==> src/rtl/phy_eq_train_ctrl.sv <==
// LMS equalizer sequencer: PRBS7 training, decision-directed tracking, retrain and fail on loss of lock.
// Optional macro PHY_EQ_FREEZE_EN adds a freeze input that halts tap updates while tracking.
`timescale 1ns/1ps
module phy_eq_train_ctrl #(
    parameter int SAMPLE_W    = 10,
    parameter int AMP         = 200,
    parameter int ALIGN_DLY   = 2,
    parameter int WIN_LOG2    = 6,
    parameter int CONV_THR    = 24,
    parameter int GOOD_WIN    = 4,
    parameter int LOSS_THR    = 48,
    parameter int LOSS_WIN    = 2,
    parameter int TRAIN_MAX   = 4096,
    parameter int MAX_RETRAIN = 3
) (
    input  logic                clk,
    input  logic                rst,
    input  logic                start,
    input  logic                abort,
    input  logic                sym_valid,
    input  logic [SAMPLE_W-1:0] eq_out,
`ifdef PHY_EQ_FREEZE_EN
    input  logic                freeze,
`endif
    output logic                eq_clr,
    output logic                train_en,
    output logic                decision_mode,
    output logic [SAMPLE_W-1:0] ref_symbol,
    output logic                locked,
    output logic                fail,
    output logic [2:0]          state,
    output logic [1:0]          retrain_cnt
);
    localparam int ERR_W  = SAMPLE_W + 1;
    localparam int ACC_W  = ERR_W + WIN_LOG2;
    localparam int TCNT_W = $clog2(TRAIN_MAX + 1);
    localparam int GCNT_W = $clog2(GOOD_WIN + 1);
    localparam int BCNT_W = $clog2(LOSS_WIN + 1);
    localparam logic [SAMPLE_W-1:0] POS_AMP = SAMPLE_W'(AMP);
    localparam logic [SAMPLE_W-1:0] NEG_AMP = SAMPLE_W'(-AMP);

    typedef enum logic [2:0] {
        S_IDLE  = 3'd0,
        S_CLEAR = 3'd1,
        S_TRAIN = 3'd2,
        S_TRACK = 3'd3,
        S_FAIL  = 3'd4
    } state_t;

    state_t cur, nxt;

    logic [6:0]                          lfsr;
    logic [SAMPLE_W-1:0]                 ref_q;
    logic [ALIGN_DLY-1:0][SAMPLE_W-1:0]  dly;
    logic [ALIGN_DLY-1:0]                vld_pipe;
    logic [WIN_LOG2-1:0]                 win_cnt;
    logic [ACC_W-1:0]                    acc;
    logic [GCNT_W-1:0]                   good_cnt;
    logic [BCNT_W-1:0]                   bad_cnt;
    logic [TCNT_W-1:0]                   tcnt;
    logic [1:0]                          retrain_q;

    logic                frz;
`ifdef PHY_EQ_FREEZE_EN
    assign frz = freeze;
`else
    assign frz = 1'b0;
`endif

    // Error datapath: tracking compares against the slicer, training against the aligned reference.
    logic [SAMPLE_W-1:0] decision, cmp_ref;
    logic [ERR_W-1:0]    err, abs_err, mean;
    logic [ACC_W-1:0]    acc_sum;
    logic                sample_en, win_end, good_win, bad_win;
    logic                converge, loss, timeout;
    logic [GCNT_W-1:0]   good_inc;
    logic [BCNT_W-1:0]   bad_inc;
    logic [TCNT_W-1:0]   tcnt_inc;

    assign decision  = eq_out[SAMPLE_W-1] ? NEG_AMP : POS_AMP;
    assign cmp_ref   = (cur == S_TRACK) ? decision : dly[ALIGN_DLY-1];
    assign err       = {cmp_ref[SAMPLE_W-1], cmp_ref} - {eq_out[SAMPLE_W-1], eq_out};
    assign abs_err   = err[ERR_W-1] ? (~err + 1'b1) : err;
    assign sample_en = sym_valid &&
                       ((cur == S_TRAIN && vld_pipe[ALIGN_DLY-1]) || cur == S_TRACK);
    assign acc_sum   = acc + ACC_W'(abs_err);
    assign mean      = acc_sum[ACC_W-1:WIN_LOG2];
    assign win_end   = sample_en && (win_cnt == '1);
    assign good_win  = (mean <= ERR_W'(CONV_THR));
    assign bad_win   = (mean >  ERR_W'(LOSS_THR));
    assign good_inc  = good_cnt + 1'b1;
    assign bad_inc   = bad_cnt + 1'b1;
    assign tcnt_inc  = tcnt + 1'b1;
    assign converge  = (cur == S_TRAIN) && win_end && good_win && (good_inc == GCNT_W'(GOOD_WIN));
    assign loss      = (cur == S_TRACK) && win_end && bad_win && (bad_inc == BCNT_W'(LOSS_WIN));
    assign timeout   = (cur == S_TRAIN) && sym_valid && (tcnt_inc == TCNT_W'(TRAIN_MAX));

    always_ff @(posedge clk or posedge rst) begin
        if (rst) cur <= S_IDLE;
        else     cur <= nxt;
    end

    always_comb begin
        nxt           = cur;
        eq_clr        = 1'b0;
        train_en      = 1'b0;
        decision_mode = 1'b0;
        locked        = 1'b0;
        fail          = 1'b0;
        case (cur)
            S_IDLE:  if (start) nxt = S_CLEAR;
            S_CLEAR: begin
                eq_clr = 1'b1;
                nxt    = S_TRAIN;
            end
            S_TRAIN: begin
                train_en = 1'b1;
                // Convergence outranks a timeout landing on the same strobe.
                if (converge)     nxt = S_TRACK;
                else if (timeout) nxt = S_FAIL;
            end
            S_TRACK: begin
                train_en      = ~frz;
                decision_mode = 1'b1;
                locked        = 1'b1;
                if (loss) nxt = (retrain_q == 2'(MAX_RETRAIN)) ? S_FAIL : S_CLEAR;
            end
            S_FAIL: begin
                fail = 1'b1;
                if (start) nxt = S_CLEAR;
            end
            default: nxt = S_IDLE;
        endcase
        if (abort) nxt = S_IDLE;
    end

    always_ff @(posedge clk or posedge rst) begin
        if (rst) begin
            lfsr      <= 7'h7F;
            ref_q     <= '0;
            dly       <= '0;
            vld_pipe  <= '0;
            win_cnt   <= '0;
            acc       <= '0;
            good_cnt  <= '0;
            bad_cnt   <= '0;
            tcnt      <= '0;
            retrain_q <= '0;
        end else if (abort) begin
            lfsr      <= 7'h7F;
            vld_pipe  <= '0;
            win_cnt   <= '0;
            acc       <= '0;
            good_cnt  <= '0;
            bad_cnt   <= '0;
            tcnt      <= '0;
            retrain_q <= '0;
        end else begin
            case (cur)
                S_IDLE, S_FAIL: if (start) retrain_q <= '0;
                S_CLEAR: begin
                    lfsr     <= 7'h7F;
                    vld_pipe <= '0;
                    win_cnt  <= '0;
                    acc      <= '0;
                    good_cnt <= '0;
                    bad_cnt  <= '0;
                    tcnt     <= '0;
                end
                S_TRAIN: if (sym_valid) begin
                    ref_q <= lfsr[6] ? POS_AMP : NEG_AMP;
                    lfsr  <= {lfsr[5:0], lfsr[6] ^ lfsr[5]};
                    tcnt  <= tcnt_inc;
                    for (int i = ALIGN_DLY - 1; i > 0; i--) begin
                        dly[i]      <= dly[i-1];
                        vld_pipe[i] <= vld_pipe[i-1];
                    end
                    dly[0]      <= lfsr[6] ? POS_AMP : NEG_AMP;
                    vld_pipe[0] <= 1'b1;
                end
                S_TRACK: begin
                    if (sym_valid) ref_q <= decision;
                    if (loss && retrain_q != 2'(MAX_RETRAIN)) retrain_q <= retrain_q + 1'b1;
                end
                default: ;
            endcase
            if (sample_en) begin
                win_cnt <= win_cnt + 1'b1;
                acc     <= win_end ? '0 : acc_sum;
                if (win_end && cur == S_TRAIN) good_cnt <= good_win ? good_inc : '0;
                if (win_end && cur == S_TRACK) bad_cnt  <= bad_win  ? bad_inc  : '0;
            end
        end
    end

    assign ref_symbol  = ref_q;
    assign state       = cur;
    assign retrain_cnt = retrain_q;

endmodule

==> config.mk <==
export PLATFORM = ihp-sg13g2
export DESIGN_NAME = phy_eq_train_ctrl
export DESIGN_NICKNAME = d
export VERILOG_FILES = /design/src/rtl/phy_eq_train_ctrl.sv
export SDC_FILE = /design/constraint.sdc
export NUM_CORES = 1
export LEC_CHECK = 0
export BUFFER_PORTS_ARGS = -buffer_cell sg13g2_buf_2
export CAP_MARGIN = 20
export CORE_AREA = 20 20 141 144
export DETAILED_ROUTE_END_ITERATION = 8
export DIE_AREA = 0 0 161 164
export PLACE_DENSITY = 0.79
export REMOVE_ABC_BUFFERS = 1
export SYNTH_ARGS = -nofsm -noshare
export SYNTH_HDL_FRONTEND = slang
export SYNTH_SLANG_ARGS = --single-unit
==> constraint.sdc <==
create_clock -name clk -period 4.9 [get_ports clk]
set_clock_uncertainty 0.2 [all_clocks]
set_input_delay 0.49 -clock clk [delete_from_list [all_inputs] [get_ports clk]]
set_output_delay 0.49 -clock clk [all_outputs]
set_load 0.03 [all_outputs]
==> ihp-sg13g2_excerpts/config.mk <==
# Excerpt of ihp-sg13g2/config.mk
# A value set with ?= is a default, which the design's own settings replace.
export DONT_USE_CELLS += \
sg13g2_lgcp_1 \
sg13g2_sighold \
sg13g2_slgcp_1 \
sg13g2_dfrbp_2
export IO_PLACER_V ?= Metal2
export IO_PLACER_H ?= Metal3
export MIN_ROUTING_LAYER    ?= Metal2
export MAX_ROUTING_LAYER    ?= Metal5
==> ihp-sg13g2_excerpts/tech.lef <==
# Excerpt of ihp-sg13g2/lef/sg13g2_tech.lef
LAYER Metal1
  TYPE ROUTING ;
  DIRECTION HORIZONTAL ;
  PITCH 0.42 ;
  WIDTH 0.16 ;
END Metal1
LAYER Metal2
  TYPE ROUTING ;
  DIRECTION VERTICAL ;
  PITCH 0.48 ;
  WIDTH 0.20 ;
END Metal2
LAYER Metal3
  TYPE ROUTING ;
  DIRECTION HORIZONTAL ;
  PITCH 0.42 ;
  WIDTH 0.20 ;
END Metal3
LAYER Metal4
  TYPE ROUTING ;
  DIRECTION VERTICAL ;
  PITCH 0.48 ;
  WIDTH 0.20 ;
END Metal4
LAYER Metal5
  TYPE ROUTING ;
  DIRECTION HORIZONTAL ;
  PITCH 0.42 ;
  WIDTH 0.20 ;
END Metal5
# Excerpt of ihp-sg13g2/lef/sg13g2_stdcell.lef
SITE CoreSite
  CLASS CORE ;
  SIZE 0.48 BY 3.78 ;
END CoreSite
==> ihp-sg13g2_excerpts/setRC.tcl <==
# Excerpt of ihp-sg13g2/setRC.tcl
# Resistance in kohm and capacitance in pF, per um of wire. Final timing uses extracted values instead.
set_layer_rc -layer Metal2 -resistance 2.53519E-03 -capacitance 1.69121E-04
set_layer_rc -layer Metal3 -resistance 1.54329E-03 -capacitance 1.82832E-04
set_layer_rc -layer Metal4 -resistance 6.31424E-04 -capacitance 1.66454E-04
set_layer_rc -layer Metal5 -resistance 6.84051E-04 -capacitance 8.57431E-05
set_wire_rc -signal -resistance 2.07259E-03 -capacitance 1.73072E-04
set_wire_rc -clock -resistance 2.48603E-03 -capacitance 1.44812E-04
==> ihp-sg13g2_excerpts/cells.lib <==
/* Parts of the Liberty data used for synthesis and timing (excerpt, values as in the source). It
   holds, for a selection of cell families, the type with the most instances after synthesis of the
   first run. It also covers part of the worst setup path after layout of the first run. Delay
   tables are given for some arcs of that path, cut to the rows and columns near its slews and
   loads. Of an arc's conditions, only those that set its delay on the path are kept. The other
   tables are samples, cut to their first index points. Other cells, attributes and tables are
   omitted. */
/* ihp-sg13g2/lib/sg13g2_stdcell_typ_1p20V_25C.lib */
library (sg13g2_stdcell_typ_1p20V_25C) {
  delay_model : table_lookup;
  capacitive_load_unit (1,pf);
  leakage_power_unit : "1pW";
  time_unit : "1ns";
  voltage_unit : "1V";
  nom_temperature : 25;
  nom_voltage : 1.2;
  operating_conditions (sg13g2_stdcell_typ_1p20V_25C) {
    process : 1;
    temperature : 25;
    voltage : 1.2;
  }
  power_lut_template (POWER_7x7ds1) {
    variable_1 : input_transition_time;
    variable_2 : total_output_net_capacitance;
  }
  lu_table_template (TIMING_DELAY_7x7ds1) {
    variable_1 : input_net_transition;
    variable_2 : total_output_net_capacitance;
  }
  power_lut_template (passive_POWER_7x1ds1) {
    variable_1 : input_transition_time;
  }
  cell (sg13g2_a221oi_1) {
    area : 14.5152;
    pin (Y) {
      direction : "output";
      function : "!((A1*A2)+(B1*B2)+C1)";
      timing () {
        related_pin : "A2";
        timing_sense : negative_unate;
        timing_type : combinational;
        when : "(A1 * B1 * !B2 * !C1)";
        cell_rise (TIMING_DELAY_7x7ds1) {
          index_1 ("0.0966, 0.174, 0.3294");
          index_2 ("0.001, 0.0234, 0.039");
          values ( \
            "0.148888, 0.349803, 0.48724", \
            "0.16945, 0.373222, 0.510878", \
            "0.200227, 0.415539, 0.554807" \
          );
        }
      }
    }
    pin (A1) {
      direction : "input";
      capacitance : 0.00296655;
    }
    pin (A2) {
      direction : "input";
      capacitance : 0.00300247;
    }
    pin (B1) {
      direction : "input";
      capacitance : 0.00292453;
    }
    pin (B2) {
      direction : "input";
      capacitance : 0.00302059;
    }
    pin (C1) {
      direction : "input";
      capacitance : 0.0028559;
    }
  }
  cell (sg13g2_buf_1) {
    area : 7.2576;
    pin (X) {
      direction : "output";
      function : "A";
      timing () {
        related_pin : "A";
        timing_sense : positive_unate;
        timing_type : combinational;
        cell_rise (TIMING_DELAY_7x7ds1) {
          index_1 ("0.0966, 0.174");
          index_2 ("0.001, 0.0234, 0.039, 0.0648");
          values ( \
            "0.0829743, 0.149228, 0.192875, 0.26469", \
            "0.103788, 0.170779, 0.214343, 0.286279" \
          );
        }
      }
    }
    pin (A) {
      direction : "input";
      capacitance : 0.00226339;
    }
  }
  cell (sg13g2_dfrbpq_1) {
    area : 48.9888;
    cell_leakage_power : 510.516;
    pin (Q) {
      direction : "output";
      function : "IQ";
      timing () {
        related_pin : "CLK";
        timing_sense : non_unate;
        timing_type : rising_edge;
        cell_rise (TIMING_DELAY_7x7ds1) {
          index_1 ("0.0186, 0.0966");
          index_2 ("0.001, 0.0234");
          values ( \
            "0.156312, 0.221556", \
            "0.193883, 0.259702" \
          );
        }
      }
    }
    pin (CLK) {
      direction : "input";
      capacitance : 0.00276968;
      internal_power () {
        rise_power (passive_POWER_7x1ds1) {
          index_1 ("0.0186, 0.0966, 0.174");
          values ( \
            "0.0110468, 0.0106605, 0.0106869" \
          );
        }
      }
    }
    pin (D) {
      direction : "input";
      capacitance : 0.00141962;
    }
    pin (RESET_B) {
      direction : "input";
      capacitance : 0.00508666;
    }
    ff (IQ,IQN) {
      clear : "RESET_B'";
      clocked_on : "CLK";
      next_state : "D";
    }
  }
  cell (sg13g2_nand2_1) {
    area : 7.2576;
    cell_leakage_power : 81.2456;
    pin (Y) {
      direction : "output";
      function : "!(A*B)";
    }
    pin (A) {
      direction : "input";
      capacitance : 0.00288593;
    }
    pin (B) {
      direction : "input";
      capacitance : 0.00297812;
    }
  }
  cell (sg13g2_nand3b_1) {
    area : 12.7008;
    pin (Y) {
      direction : "output";
      function : "!(!A_N*B*C)";
      timing () {
        related_pin : "C";
        timing_sense : negative_unate;
        timing_type : combinational;
        cell_fall (TIMING_DELAY_7x7ds1) {
          index_1 ("0.0186, 0.0966, 0.174");
          index_2 ("0.001, 0.0234");
          values ( \
            "0.0602347, 0.196311", \
            "0.0852217, 0.226951", \
            "0.10193, 0.253028" \
          );
        }
      }
    }
    pin (A_N) {
      direction : "input";
      capacitance : 0.00222256;
    }
    pin (B) {
      direction : "input";
      capacitance : 0.00297309;
    }
    pin (C) {
      direction : "input";
      capacitance : 0.00298984;
    }
  }
  cell (sg13g2_nor4_2) {
    area : 21.7728;
    pin (Y) {
      direction : "output";
      function : "!(A+B+C+D)";
      timing () {
        related_pin : "C";
        timing_sense : negative_unate;
        timing_type : combinational;
        cell_fall (TIMING_DELAY_7x7ds1) {
          index_1 ("0.3294, 0.6408");
          index_2 ("0.001, 0.0468");
          values ( \
            "0.0937531, 0.218597", \
            "0.120818, 0.298236" \
          );
        }
      }
    }
    pin (A) {
      direction : "input";
      capacitance : 0.00575888;
    }
    pin (B) {
      direction : "input";
      capacitance : 0.00571716;
    }
    pin (C) {
      direction : "input";
      capacitance : 0.00567206;
    }
    pin (D) {
      direction : "input";
      capacitance : 0.00553397;
    }
  }
  cell (sg13g2_o21ai_1) {
    area : 9.072;
    cell_leakage_power : 126.64;
    pin (Y) {
      direction : "output";
      function : "!((A1+A2)*B1)";
      internal_power () {
        related_pin : "B1";
        rise_power (POWER_7x7ds1) {
          index_1 ("0.0186, 0.0966, 0.174");
          index_2 ("0.001, 0.0234");
          values ( \
            "0.00172614, 0.00224959", \
            "0.00156982, 0.00200902", \
            "0.00172095, 0.00186158" \
          );
        }
      }
    }
    pin (A1) {
      direction : "input";
      capacitance : 0.00337155;
    }
    pin (A2) {
      direction : "input";
      capacitance : 0.0033406;
    }
    pin (B1) {
      direction : "input";
      capacitance : 0.00320963;
    }
  }
  cell (sg13g2_xnor2_1) {
    area : 14.5152;
    pin (Y) {
      direction : "output";
      function : "!(A^B)";
      timing () {
        related_pin : "A";
        timing_sense : non_unate;
        timing_type : combinational;
        cell_fall (TIMING_DELAY_7x7ds1) {
          index_1 ("0.3294, 0.6408");
          index_2 ("0.001, 0.0234");
          values ( \
            "0.121883, 0.265173", \
            "0.155637, 0.347975" \
          );
        }
      }
    }
    pin (A) {
      direction : "input";
      capacitance : 0.00562179;
    }
    pin (B) {
      direction : "input";
      capacitance : 0.00508831;
    }
  }
}
* Word-level counts from Yosys, hierarchy flattened *
Index checks and enable logic that the tools add are counted.

operators by class
  add/sub/neg operators = 8
  magnitude comparators = 2
  equality and inequality tests = 17
  muxes and demuxes = 48
  bitwise logic cells = 3
  reduce and logical (&&, ||, !) cells = 25

operators with widths
  kind                     number
  $mux W17                 4
  $mux W10                 5
  $mux W3                  11
  $mux W13                 2
  $pmux W13 S2             1
  $mux W2                  10
  $pmux W10 S2             1
  $mux W6                  3
  $add A17 B11 Y17         1
  $mux W7                  2
  $pmux W7 S2              1
  $add A13 B1 Y13 const B  1
  $eq A13 B13 Y1 const B   1
  $logic_and A1 B1 Y1      12
  $pmux W3 S4              1
  $add A11 B1 Y11 const B  1
  $gt A11 B6 Y1 const B    1
  $le A11 B5 Y1 const B    1
  $mux W11                 1
  $not A11 Y11             1
  $sub A10 B10 Y11         1
  $ne A3 B3 Y1 const B     3
  $reduce_and A3 Y1        3
  $reduce_bool A3 Y1       3
  other kinds (21)         32

word-level totals
  register bits after elaboration = 85
  input bits = 15
  word-level logic and storage cells = 115

* Depth between registers and ports, before layout *
Gate-level depths: netlist of the first run.

  depth in word-level cells = 14
  mapped depth = 23
  depth with buffers taken out = 16

* Worst setup path before layout of the first run *
No wires, ideal clock.

  kind = input to register
  start point = input port eq_out[3]
  end point = register cur[0], in the netlist state[0]
  library setup time = 0.122 ns
  arrival = 3.214 ns
  required time = 4.578 ns
  path slack = 1.364 ns
  cell stages on the path = 22
  path buffers = 6
  path through = buf_4 > or4_1 > and3_1 > buf_2 > or3_1 > buf_4 > a221oi_1 > buf_4 > nand4_1 > a221oi_1 > a221oi_1 > a221oi_1 > a221oi_1 > buf_4 > a221oi_1 > xnor2_1 > nand2_1 > a21oi_2 > o21ai_1 > buf_4 > or2_1 > a21oi_2

between the ends
  longest elaborated chain between the ends = 11
  elaborated cells between the ends (all ways) = 17
  classes of those cells = 3 x add/sub; 2 x order compare; 2 x eq/ne; 4 x mux; 1 x bitwise; 5 x reduce/logical

ends and longest elaborated chain
  item                              RTL line  RTL
  start, declared                   21        input logic [SAMPLE_W-1:0] eq_out,
  $sub A10 B10 Y11 *                82        assign err = {cmp_ref[SAMPLE_W-1], cmp_ref} - {eq_out[SAMPLE_W-1], eq_out};
  $not A11 Y11                      83        assign abs_err = err[ERR_W-1] ? (~err + 1'b1) : err;
  $add A11 B1 Y11                   83
  $mux W11 *                        83
  $add A17 B11 Y17 *                86        assign acc_sum = acc + ACC_W'(abs_err);
  $le A11 B5 Y1                     89        assign good_win = (mean <= ERR_W'(CONV_THR));
  $logic_and A1 B1 Y1 (2 in a row)  94        assign converge = (cur == S_TRAIN) && win_end && good_win && (good_inc == GCNT_W'(GOOD_WIN));
  $mux W3                           119       if (converge) nxt = S_TRACK;
  $pmux W3 S4                       110       case (cur)
  $mux W3                           134       if (abort) nxt = S_IDLE;
  end signal, assigned              100       else cur <= nxt;
  end, declared                     50        state_t cur, nxt;

Mark *: on every way between the ends. The rest lies on a longest branch, timed or not.
A chain may end at the register's enable or synchronous reset.

* Worst setup path after layout of the first run *
  start point = register cur[0], in the netlist state[0]
  end point = register retrain_q[1], in the netlist retrain_cnt[1]

between the ends
  longest elaborated chain between the ends = 13
  elaborated cells between the ends (all ways) = 26
  classes of those cells = 3 x add/sub; 1 x order compare; 5 x eq/ne; 4 x mux; 1 x bitwise; 12 x reduce/logical

ends and longest elaborated chain
  item                              RTL line  RTL
  $eq A3 B2 Y1                      --
  $mux W10                          81        assign cmp_ref = (cur == S_TRACK) ? decision : dly[ALIGN_DLY-1];
  $sub A10 B10 Y11                  82
  $not A11 Y11                      83
  $add A11 B1 Y11                   83
  $mux W11                          83
  $add A17 B11 Y17                  86
  $gt A11 B6 Y1                     90        assign bad_win = (mean > ERR_W'(LOSS_THR));
  $logic_and A1 B1 Y1 (2 in a row)  95        assign loss = (cur == S_TRACK) && win_end && bad_win && (bad_inc == BCNT_W'(LOSS_WIN));
  $logic_and A1 B1 Y1               183       if (loss && retrain_q != 2'(MAX_RETRAIN)) retrain_q <= retrain_q + 1'b1;
  $ne A3 B3 Y1 (no line)            --
  $reduce_and A3 Y1 (no line)       --
  end signal, assigned              183
  end, declared                     61        logic [1:0] retrain_q;

Parallel ways exist; a longest one is shown, timed or not.

* The excerpt's cells in the synthesized netlist of the first run *
cells by type
  cell              number  area of all instances (sq um)
  o21ai_1           78      707.6
  nand2_1           67      486.3
  dfrbpq_1          64      3135.3
  buf_1             38      275.8
  a221oi_1          19      275.8
  xnor2_1           18      261.3
  nand3b_1          8       101.6
  nor4_2            3       65.3
  other types (24)  333     3261.6
  total             628     8570.5

* Cell delays on the worst setup path of the routed design of the first run *
With extracted wires. A load is pins plus wire; the timer also models wire resistance, so a delay can differ from the table's value at that load.

launch
  kind = register to register
  clock arrival at the launching flip-flop = 0.3271 ns

arcs
  cell      arc       edge in and out  wire delay to the input (ns)  slew at the input (ns)  load (pF)  cell delay (ns)
  dfrbpq_1  CLK to Q  rise to rise     0.0000                        0.0307                  0.0223     0.2240
  buf_1     A to X    rise to rise     0.0004                        0.0975                  0.0278     0.1615
  nand3b_1  C to Y    rise to fall     0.0005                        0.1196                  0.0175     0.1965
  a221oi_1  A2 to Y   fall to rise     0.0001                        0.1713                  0.0269     0.4029
  nor4_2    C to Y    rise to fall     0.0005                        0.3882                  0.0087     0.1216
  a221oi_1  B1 to Y   fall to rise     0.0000                        0.0874                  0.0403     0.4717
  nand4_1   D to Y    rise to fall     0.0007                        0.5498                  0.0179     0.3466
  a221oi_1  A2 to Y   fall to rise     0.0002                        0.2615                  0.0046     0.2201
  a221oi_1  B1 to Y   rise to fall     0.0000                        0.1368                  0.0095     0.1309
  a221oi_1  C1 to Y   fall to rise     0.0001                        0.1056                  0.0167     0.2121
  a221oi_1  A2 to Y   rise to fall     0.0002                        0.2664                  0.0352     0.3132
  a221oi_1  A1 to Y   fall to rise     0.0008                        0.2565                  0.0234     0.3819
  xnor2_1   A to Y    rise to fall     0.0003                        0.3465                  0.0045     0.1466
  nand2_1   B to Y    fall to rise     0.0000                        0.0807                  0.0071     0.0680
  a21oi_2   B1 to Y   rise to fall     0.0000                        0.0574                  0.0076     0.0394
  o21ai_1   A1 to Y   fall to rise     0.0001                        0.0510                  0.0315     0.2925
  nand4_1   D to Y    rise to fall     0.0009                        0.3329                  0.0040     0.1799
  nand2_1   B to Y    fall to rise     0.0000                        0.1005                  0.0024     0.0579

at the end point
  arrival = 4.2995 ns
  required time = 4.9094 ns
  path slack = 0.6099 ns

==> results of run 1 <==
final timing paths:
check | from | to | slack [ns]
min | dly[3] | dly[13] | 0.08
max in group asynchronous | rst | dly[3] | 3.51
max | state[0] | retrain_cnt[1] | 0.61
min reg2reg | dly[3] | dly[13] | 0.08
min in group asynchronous | rst | good_cnt[2] | 0.27
max reg2reg | state[0] | retrain_cnt[1] | 0.61
cells by family (layout without fill, tap and decap cells):
logic type	after synthesis	count (layout)	synth area share
and+or+nand+nor	260	260	0.274
AOI/OAI and AO/OA	166	166	0.200
buffers and inverters	97	127	0.0870
DFF	64	64	0.366
xor gates and xnor gates	30	30	0.0508
muxes	10	10	0.0212
other	1	3	0.000847
routing by layer:
| layer | up-vias | global-route usage | wire (µm) |
|---|---|---|---|
| Metal5 | - | 0 | 7 |
| Metal3 | 179 | 0.112 | 6180 |
| Metal2 | 2070 | 0.235 | 8790 |
| Metal1 | 2290 | - | - |
| Metal4 | 2 | 0.00423 | 946 |
cells in the final DEF (no fill, tap or decap):
master,netlist,routed
o21ai_1,78,78
buf_4,8,1
nor2_1,46,46
nand4_1,13,13
and4_1,3,3
dfrbpq_1,64,64
or3_1,7,7
nor4_2,3,3
a22oi_1,18,18
nand2_1,67,67
xnor2_1,18,18
a21o_1,16,16
a21oi_1,32,32
nand2b_1,15,15
nor4_1,12,12
nand3b_1,8,8
and2_1,24,24
a221oi_1,19,19
tielo,1,3
nor3_1,9,9
a21oi_2,3,3
and3_1,7,7
or4_1,3,3
or2_1,12,12
mux2_1,10,10
nor2b_1,6,6
buf_1,38,37
xor2_1,12,12
inv_1,42,42
buf_8,3,16
nand3_1,25,25
buf_2,6,31
critical path: cells and delay by family (launching register included):
kind / cells / cell delay [ns]
AO/OA/AOI/OAI: 9 / 2.45
AND/OR/NAND/NOR: 6 / 0.98
flip-flops: 1 / 0.22
buffers and inverters: 1 / 0.16
XOR/XNOR: 1 / 0.15
synth_stat cells (8+ instances only):
library cell,instances,share of area
or2_1,12,0.013
xnor2_1,18,0.030
nand3b_1,8,0.012
a21o_1,16,0.024
o21ai_1,78,0.083
mux2_1,10,0.021
a22oi_1,18,0.023
a221oi_1,19,0.032
nand2b_1,15,0.016
nand4_1,13,0.017
inv_1,42,0.027
buf_1,38,0.032
dfrbpq_1,64,0.37
xor2_1,12,0.020
a21oi_1,32,0.034
nand2_1,67,0.057
nand3_1,25,0.026
nor4_1,12,0.015
buf_4,8,0.014
nor2_1,46,0.039
and2_1,24,0.025
nor3_1,9,0.0095
flip-flops by register name, summed over array words and instances, names as in the netlist:
signal	count
vld_pipe	2
win_cnt	6
dly	6
bad_cnt	2
lfsr	7
retrain_cnt	2
state	3
acc	17
good_cnt	3
ref_symbol	3
tcnt	13
power by group through the flow:
stage                     combinational, µW  sequential (µW)  clock, µW
after floorplan                         368              833          0
after global routing                    627              795        419
after detailed placement                567              798          0
after CTS                               570              791        399
final                                   576              791        390
after global placement                  547              796          0
layout make-up:
| type | instances | area, µm² |
|---|---|---|
| tie cells | 3 | 21.8 |
| flip-flops and latches | 64 | 3140 |
| clock buffers | 17 | 392 |
| inverters | 42 | 229 |
| multi-input cells | 466 | 4680 |
| fillers | 769 | 5560 |
| repair buffers | 68 | 550 |
stage by stage:
| step | area, µm² | utilization | cells | hold WS (ns) |
|---|---|---|---|---|
| after CTS | 9010 | 0.618 | 660 | 0.0812 |
| after floorplan | 8070 | - | 575 | 0.0613 |
| after detailed placement | 8620 | 0.591 | 643 | 0.0728 |
| after global placement | 8620 | 0.591 | 643 | 0.0680 |
| final | 9010 | 0.618 | 660 | 0.0801 |
| after global routing | 9010 | 0.618 | 660 | 0.105 |
==> reports/qor.yml, run 1 <==
logic_synthesis:
  ys_seq_area_frac: 0.366
  ys_warn_count: 1
  synthCells: 628
  yosys.cell_types.count: 32
  ys.flop_type: "dfrbpq_1"
  synth_seq_cells: 64
  syn_area_um2: 8570
  postSynthAreaPerCell_um2: 13.6
timing:
  fin_setup_tns_ns: 0
  max_clock_freq_ghz: 0.233
  max_slew_margin: 0.781
  rsz0062_at_grt: "no"
  timing.final.crit_share: 0.876
  setup_ws_ns: 0.610
  fin_crit_ns: 4.29
  drv_slew: 0
  drv_fanout: 1
  final-setup-viol-count: 0
  finalHoldViolations: 0
  tightest_slew_ns: 0.550
power_and_ir_drop:
  p_leak_uw: 0.391
  p_seq_frac: 0.450
  power_per_cell_area_nw_per_um2: 195
  swShare: 0.313
  net-switching-power_uw: 550
  p_int_uw: 1210
  pwr-share-comb: 0.328
  ir_drop_v: 0.00274
  power.total_uw: 1760
  p_clk_frac: 0.222
critical_path:
  slowest_stage: "a221oi_1"
  cp_slowest_stage_delay_ns: 0.47
  path_class: "reg2reg"
  worstPathCellList: "buf_1 > nand3b_1 > a221oi_1 > nor4_2 > a221oi_1 > nand4_1 > a221oi_1 > a221oi_1 > a221oi_1 > a221oi_1 > a221oi_1 > xnor2_1 > nand2_1 > a21oi_2 > o21ai_1 > nand4_1 > nand2_1"
  required_ns: 4.91
  crit_fanout: 8
  crit_path_frequent_cell: "a221oi_1"
  r2r_cells: 17
  arrival_ns: 4.30
  crit_path_end_kind: "register"
  start_kind: "register"
grt:
  grt_max_degree: 17
  grt_overflow: 0
  grt_pass1_wl_mm: 26.2
  grt_usage: 0.0833
  antenna_found_initial: 0
  grt_pass1_vias: 4307
clocking:
  clk-insertion-delay-late_ns: 0.33
  numCtsBuffers: 17
  cts_setup_buffers: 0
  htree_levels: 4
  cts_hold_buf: 0
  cts_tree: "built"
  clock_path_buffers: 2
  cts.repair.resized: 0
  clock_sinks: 64
  cts-root-buf: "buf_4"
  clk_pin_slew_ns: 0.03
drt:
  drt_wl_total_mm: 15.9
  avgRoutedWirePerCell_um: 24.1
  first_pass_iters: 5
  drc_errors: 0
  viasPerCell: 6.88
  drt_iter0_drc: 388
  vias: 4541
  ant_nets: 0
floorplan:
  io_pins: 35
  coreArea_um2: 14600
  num_rows: 32
  initial_core_util: 0.588
  nWellTaps: 0
  die_x_um: 161
  die_area_um2: 26400
  die_h_um: 164
finish:
  nets: 677
  syn2layout_area_growth_pct: 5.12
  drive_above_1_share: 0.0818
  diodes: 0
worst_hold_path:
  holdCritPathClass: "reg2reg"
  holdPathStages: 2
place:
  gp_congestion: 0.501
  post-place-ws_ns: 0.572
  port_buffers: 31
  hpwl_mm: 12.4
run_status:
  violations: "max-fanout violations"
  status: "finished, violations left"
run:
  drv_cap: 0
(Power assumes the default switching activity.)
==> inputs of run 2 (changes only) <==
Settings changed: CORE_AREA 20 20 141 144 to 24 24 145 148, DIE_AREA 0 0 161 164 to 0 0 169 172.
==> run 2 against run 1 <==
The flow still finishes with violations (max-fanout violations). Power down 0.28%. Worst hold slack better by 0.00053 ns. Core utilization down 0.20 points. Maximum frequency up 1.1%. Register-to-register slack better by 0.05 ns. Global-route usage shrank 0.81 points. Combinational power is 0.7% lower. Worst setup slack better by 0.045 ns. Critical endpoint is now retrain_cnt[0]. Largest cell class unchanged. Highest routed layer is now Metal4.
==> reports/qor.yml, run 2 (synthesis gave the netlist of run 1 again) <==
drt:
  wl_metal2_mm: 8.57  # -2.5%
  wl_metal4_um: 691  # -27%
  viasPerCell: 6.75  # -1.9%
  avgRoutedWirePerCell_um: 23.9  # -0.96%
  drc_errors: 0  # unchanged
  drt_wl_total_mm: 15.8  # -0.81%
  dr_wl_metal3_mm: 6.54  # +5.7%
  ant_nets: 0  # unchanged
  vias: 4460  # -1.8%
  first_pass_iters: 4  # -1
  drt_iter0_drc: 297  # -23%
floorplan:
  die_h_um: 172  # +4.9%
  die_area_um2: 29100  # +10%
  nWellTaps: 0  # unchanged
  io_pins: 35  # unchanged
  num_rows: 32  # unchanged
  coreArea_um2: 14600  # +0.40%
  die_x_um: 169  # +5.0%
  initial_core_util: 0.586  # -0.00233
worst_hold_path:
  hold_start: "dly[3]"
  holdCritPathClass: "reg2reg"
  holdPathStages: 2  # unchanged
clocking:
  cts_setup_buffers: 0  # unchanged
  cts_tree: "built"
  cts_hold_buf: 0  # unchanged
  clock_sinks: 64  # unchanged
  clk_pin_slew_ns: 0.03  # about the same
  cts.repair.resized: 0  # unchanged
  cts-root-buf: "buf_4"
  htree_levels: 4  # unchanged
  numCtsBuffers: 17  # unchanged
  clk-insertion-delay-late_ns: 0.33  # about the same
  clock_path_buffers: 2  # unchanged
power_and_ir_drop:
  power_per_cell_area_nw_per_um2: 194  # -0.36%
  p_leak_uw: 0.391  # about the same
  ir_drop_v: 0.00244  # -11%
timing:
  tightest_slew_ns: 0.544  # -0.00603 ns
  max_slew_margin: 0.783  # +0.00241
  drv_fanout: 1  # unchanged
  timing.final.crit_share: 0.866  # -0.00928
  final-setup-viol-count: 0  # unchanged
  fin_crit_ns: 4.24  # -0.0455 ns
  hold-worst-slack_ns: 0.0807  # +0.000533 ns
  max_clock_freq_ghz: 0.236  # +1.1%
  drv_slew: 0  # unchanged
  rsz0062_at_grt: "no"
  finalHoldViolations: 0  # unchanged
  setup_ws_ns: 0.655  # +0.0455 ns
  fin_setup_tns_ns: 0  # unchanged
finish:
  regArea_um2: 3140  # unchanged
  reg.largest.list: "acc: 17 flops, tcnt: 13 flops, lfsr: 7 flops"
  nets: 678  # +0.15%
  layout_common_cells: "o21ai_1 (78), nand2_1 (67), dfrbpq_1 (64), nor2_1 (46), inv_1 (42)"
  largest_reg_flops: 17  # unchanged
  largest_register: "acc"
  multiInputGateArea_um2: 4680  # unchanged
  drive_above_1_share: 0.0817  # -0.000124
  stdcell_area_um2: 9020  # about the same
  nFillCells: 795  # +3.4%
  layout_commonest_cell: "o21ai_1"
  syn2layout_area_growth_pct: 5.21  # about the same
  diodes: 0  # unchanged
critical_path:
  arrival_ns: 4.26  # -0.04 ns
  r2r_slack_ns: 0.66  # +0.05 ns
  crit_start: "state[2]"
  start_kind: "register"
  crit_path_frequent_cell: "a221oi_1"
  crit_fanout: 8  # unchanged
  crit_path_end_kind: "register"
  cp_slowest_stage_delay_ns: 0.48  # about the same
  r2r_cells: 17  # unchanged
  worstPathCellList: "nand3b_1 > buf_1 > a221oi_1 > or3_1 > a221oi_1 > nand4_1 > a221oi_1 > a221oi_1 > a221oi_1 > a221oi_1 > a221oi_1 > xnor2_1 > nand2_1 > a21oi_2 > o21ai_1 > a21oi_1 > nand2b_1"
  cp_top_family: "compound AO/OA/AOI/OAI gates"
  required_ns: 4.91  # about the same
  path_depth: 17  # unchanged
  slowest_stage: "a221oi_1"
  path_class: "reg2reg"
  crit_buf_inv: 1  # unchanged
  r2r-start: "state[2]"
place:
  placed_area_um2: 8630  # about the same
  hpwl_mm: 12.5  # +0.13%
  port_buffers: 31  # unchanged
  gp_congestion: 0.494  # -1.4%
  post-place-ws_ns: 0.638  # +0.0657 ns
run:
  drv_cap: 0  # unchanged
grt:
  grt_pass1_wl_mm: 26.0  # -0.50%
  grt_overflow: 0  # unchanged
  antenna_found_initial: 0  # unchanged
  grt_pass1_vias: 4335  # +0.65%
  grt_max_degree: 17  # unchanged
  grt_usage: 0.0753  # -0.00808
run_status:
  status: "finished, violations left"
  violations: "max-fanout violations"
## run 2: changes by cell type in the layout (fill, tap and decap cells not counted)
cell | before | now
buf_1 | 37 | 38
## run 2: metal layers
layer | track usage | share of wire | up-vias
Metal1 | - | - | 2283
Metal2 | 0.199 | 0.54 | 2032
Metal3 | 0.111 | 0.41 | 145
Metal4 | 0.00206 | 0.044 | 0
Metal5 | 0 | 0 | -
## run 2: worst paths after layout
path	end
min in group asynchronous	tcnt[6]
min reg2reg	dly[13]
min	dly[13]
max in group asynchronous	acc[4]
max reg2reg	retrain_cnt[0]
max	retrain_cnt[0]
## run 2: worst reg2reg max path, stage delays in order (launching register included)
cell and delay, ns:
dfrbpq_1 0.27, nand3b_1 0.14, buf_1 0.18, a221oi_1 0.19, or3_1 0.25, a221oi_1 0.48
nand4_1 0.36, a221oi_1 0.22, a221oi_1 0.14, a221oi_1 0.20, a221oi_1 0.29, a221oi_1 0.37
xnor2_1 0.14, nand2_1 0.07, a21oi_2 0.04, o21ai_1 0.31, a21oi_1 0.17, nand2b_1 0.10
## run 2: area by class of cell
class	instances	area share
repair buffers	69	0.0618
multi-input cells	466	0.519
clock buffers	17	0.0435
tie cells	3	0.00241
inverters	42	0.0254
flip-flops and latches	64	0.348
## run 2: report_power, final
group          internal, µW  total (µW)  switching (µW)
Sequential              767         790            22.6
Combinational           195         572             376
Clock                   245         391             145
Total                  1210        1750             544
## run 2: through the flow
stage	instances	utilization	power (µW)
2_1_floorplan	575	-	1200
3_3_place_gp	644	0.590	1340
3_5_place_dp	644	0.590	1360
4_1_cts	661	0.616	1750
5_1_grt	661	0.616	1840
6_report	661	0.616	1750
==> inputs of run 3 (changes only) <==
Settings changed: RECOVER_POWER set to 100, SETUP_SLACK_MARGIN set to 0.1.
==> run 3 against run 2 <==
Die area unchanged. Highest routed layer unchanged. Critical endpoint unchanged. Cell count unchanged. The flow still finishes with violations (max-fanout violations). Largest cell class unchanged. Clock-buffer cell count unchanged. Largest power group unchanged.
==> reports/qor.yml, run 3 (synthesis gave the netlist of run 1 again) <==
grt:
  grt_max_degree: 17  # unchanged
  grt_pass1_wl_mm: 26.0  # unchanged
  grt_use_metal4: 0.00206  # unchanged
  grtUsagemetal3: 0.111  # unchanged
  grt-busiest-layer: "Metal2"
  grt_usage: 0.0753  # unchanged
  grt_use_metal2: 0.199  # unchanged
  antenna_found_initial: 0  # unchanged
  grt_pass1_vias: 4335  # unchanged
  grt_overflow: 0  # unchanged
power_and_ir_drop:
  p_leak_uw: 0.392  # +0.26%
  p_clk_frac: 0.225  # +0.002
  swShare: 0.311  # about the same
  p_int_uw: 1200  # -0.89%
  power_per_cell_area_nw_per_um2: 194  # -0.23%
  p_seq_frac: 0.455  # +0.004
  ir_drop_v: 0.00285  # +17%
  net-switching-power_uw: 540  # -0.83%
  pwr-share-comb: 0.321  # -0.005
drt:
  drt_iter0_drc: 350  # +18%
  vias: 4458  # -0.045%
  avgRoutedWirePerCell_um: 24.0  # +0.44%
  drt_wl_total_mm: 15.9  # +0.44%
  ant_nets: 0  # unchanged
  drc_errors: 0  # unchanged
  viasPerCell: 6.74  # about the same
  first_pass_iters: 5  # +1
critical_path:
  slowest_stage: "a221oi_1"
  worstPathCellList: "nand3b_1 > buf_1 > a221oi_1 > or3_1 > a221oi_1 > nand4_1 > a21oi_1 > o21ai_1 > a221oi_1 > a221oi_1 > a221oi_1 > xnor2_1 > nand2_1 > a21oi_1 > o21ai_1 > a21oi_1 > nand2b_1"
  r2r_cells: 17  # unchanged
  crit_path_end_kind: "register"
  required_ns: 4.91  # about the same
  r2r_slack_ns: 0.65  # about the same
  arrival_ns: 4.26  # about the same
  crit_path_frequent_cell: "a221oi_1"
  start_kind: "register"
  cp_slowest_stage_delay_ns: 0.48  # about the same
  r2r-start: "state[2]"
  reg2reg_to: "retrain_cnt[0]"
  path_class: "reg2reg"
  crit_fanout: 8  # unchanged
finish:
  layout_commonest_cell: "o21ai_1"
  reg.largest.list: "acc: 17 flops, tcnt: 13 flops, lfsr: 7 flops"
  nets: 678  # unchanged
  postLayoutCoreUtil: 0.612  # -0.00397
  largest_register: "acc"
  largest_reg_flops: 17  # unchanged
  layout_common_cells: "o21ai_1 (78), nand2_1 (67), dfrbpq_1 (64), buf_1 (55), nor2_1 (46)"
  nFillCells: 808  # +1.6%
  syn2layout_area_growth_pct: 4.53
  diodes: 0  # unchanged
  drive_above_1_share: 0.0499  # -0.0318
clocking:
  cts_tree: "built"
  cts.repair.resized: 0  # unchanged
  cts_hold_buf: 0  # unchanged
  htree_levels: 4  # unchanged
  clk_pin_slew_ns: 0.03  # about the same
  clk-insertion-delay-late_ns: 0.33  # about the same
  cts_setup_buffers: 0  # unchanged
  clock_path_buffers: 2  # unchanged
  cts-root-buf: "buf_4"
  clock_sinks: 64  # unchanged
  numCtsBuffers: 17  # unchanged
place:
  port_buffers: 31  # unchanged
  gp_congestion: 0.494  # unchanged
  hpwl_mm: 12.5  # unchanged
worst_hold_path:
  hold_start: "dly[3]"
  holdCritPathClass: "reg2reg"
  holdPathStages: 2  # unchanged
  holdPathEnd: "dly[13]"
timing:
  drv_slew: 0  # unchanged
  drv_fanout: 1  # unchanged
  fin_crit_ns: 4.25  # +0.000632 ns
  finalHoldViolations: 0  # unchanged
  timing.final.crit_share: 0.866  # about the same
  fin_setup_tns_ns: 0  # unchanged
  tightest_slew_ns: 0.540  # -0.00399 ns
  max_slew_margin: 0.785  # +0.00159
  rsz0062_at_grt: "no"
  final-setup-viol-count: 0  # unchanged
  max_clock_freq_ghz: 0.236  # about the same
run_status:
  violations: "max-fanout violations"
  status: "finished, violations left"
floorplan:
  die_area_um2: 29100  # unchanged
  die_x_um: 169  # unchanged
  initial_core_util: 0.586  # unchanged
  die_h_um: 172  # unchanged
  coreArea_um2: 14600  # unchanged
  num_rows: 32  # unchanged
  io_pins: 35  # unchanged
  nWellTaps: 0  # unchanged
run:
  drv_cap: 0  # unchanged
## run 3: worst max-delay path: cells and delay by family, from the launching register on
family,cells,cell delay [ns]
flip-flops,1,0.27
XOR/XNOR,1,0.14
AND/OR/NAND/NOR,5,0.87
buffers and inverters,1,0.18
AO/OA/AOI/OAI,10,2.44
## run 3: worst max path at each step
| stage | start | to | slack (ns) | cells after the start |
|---|---|---|---|---|
| floorplan | state[1] | state[0] | 1.00 | 16 |
| global placement | eq_out[0] | retrain_cnt[1] | 0.79 | 17 |
| detailed placement | eq_out[3] | retrain_cnt[1] | 0.64 | 17 |
| CTS | state[2] | retrain_cnt[0] | 0.71 | 17 |
| global route | state[2] | retrain_cnt[0] | 0.20 | 16 |
| finish | state[2] | retrain_cnt[0] | 0.65 | 17 |
## run 3: metrics by stage
stage	area [µm²]	total power, µW	std cells	hold slack, ns	setup WS [ns]
after floorplan	8070	1200	575	0.0613	1.00
after global routing	8960	1830	661	0.0938	0.201
after CTS	9020	1750	661	0.0810	0.712
final	8960	1740	661	0.0807	0.655
after detailed placement	8630	1360	644	0.0724	0.638
after global placement	8630	1340	644	0.0704	0.790
## run 3: power groups by stage
| stage | combinational, µW | sequential [µW] | clock, µW |
|---|---|---|---|
| after global placement | 549 | 795 | 0 |
| after global routing | 616 | 794 | 419 |
| after CTS | 567 | 790 | 398 |
| after floorplan | 368 | 833 | 0 |
| after detailed placement | 565 | 797 | 0 |
| final | 557 | 790 | 390 |
## run 3: final cells by class
class | instances | area, µm² | area share
inverters | 42 | 229 | 0.0255
tie cells | 3 | 21.8 | 0.00243
flip-flops and latches | 64 | 3140 | 0.350
repair buffers | 69 | 526 | 0.0587
multi-input cells | 466 | 4660 | 0.520
clock buffers | 17 | 392 | 0.0437
## run 3: routing by layer
layer | share of wire | routed length, µm | vias up
Metal1 | - | - | 2283
Metal2 | 0.54 | 8580 | 2027
Metal5 | 0 | 0 | -
Metal3 | 0.41 | 6570 | 148
Metal4 | 0.045 | 719 | 0
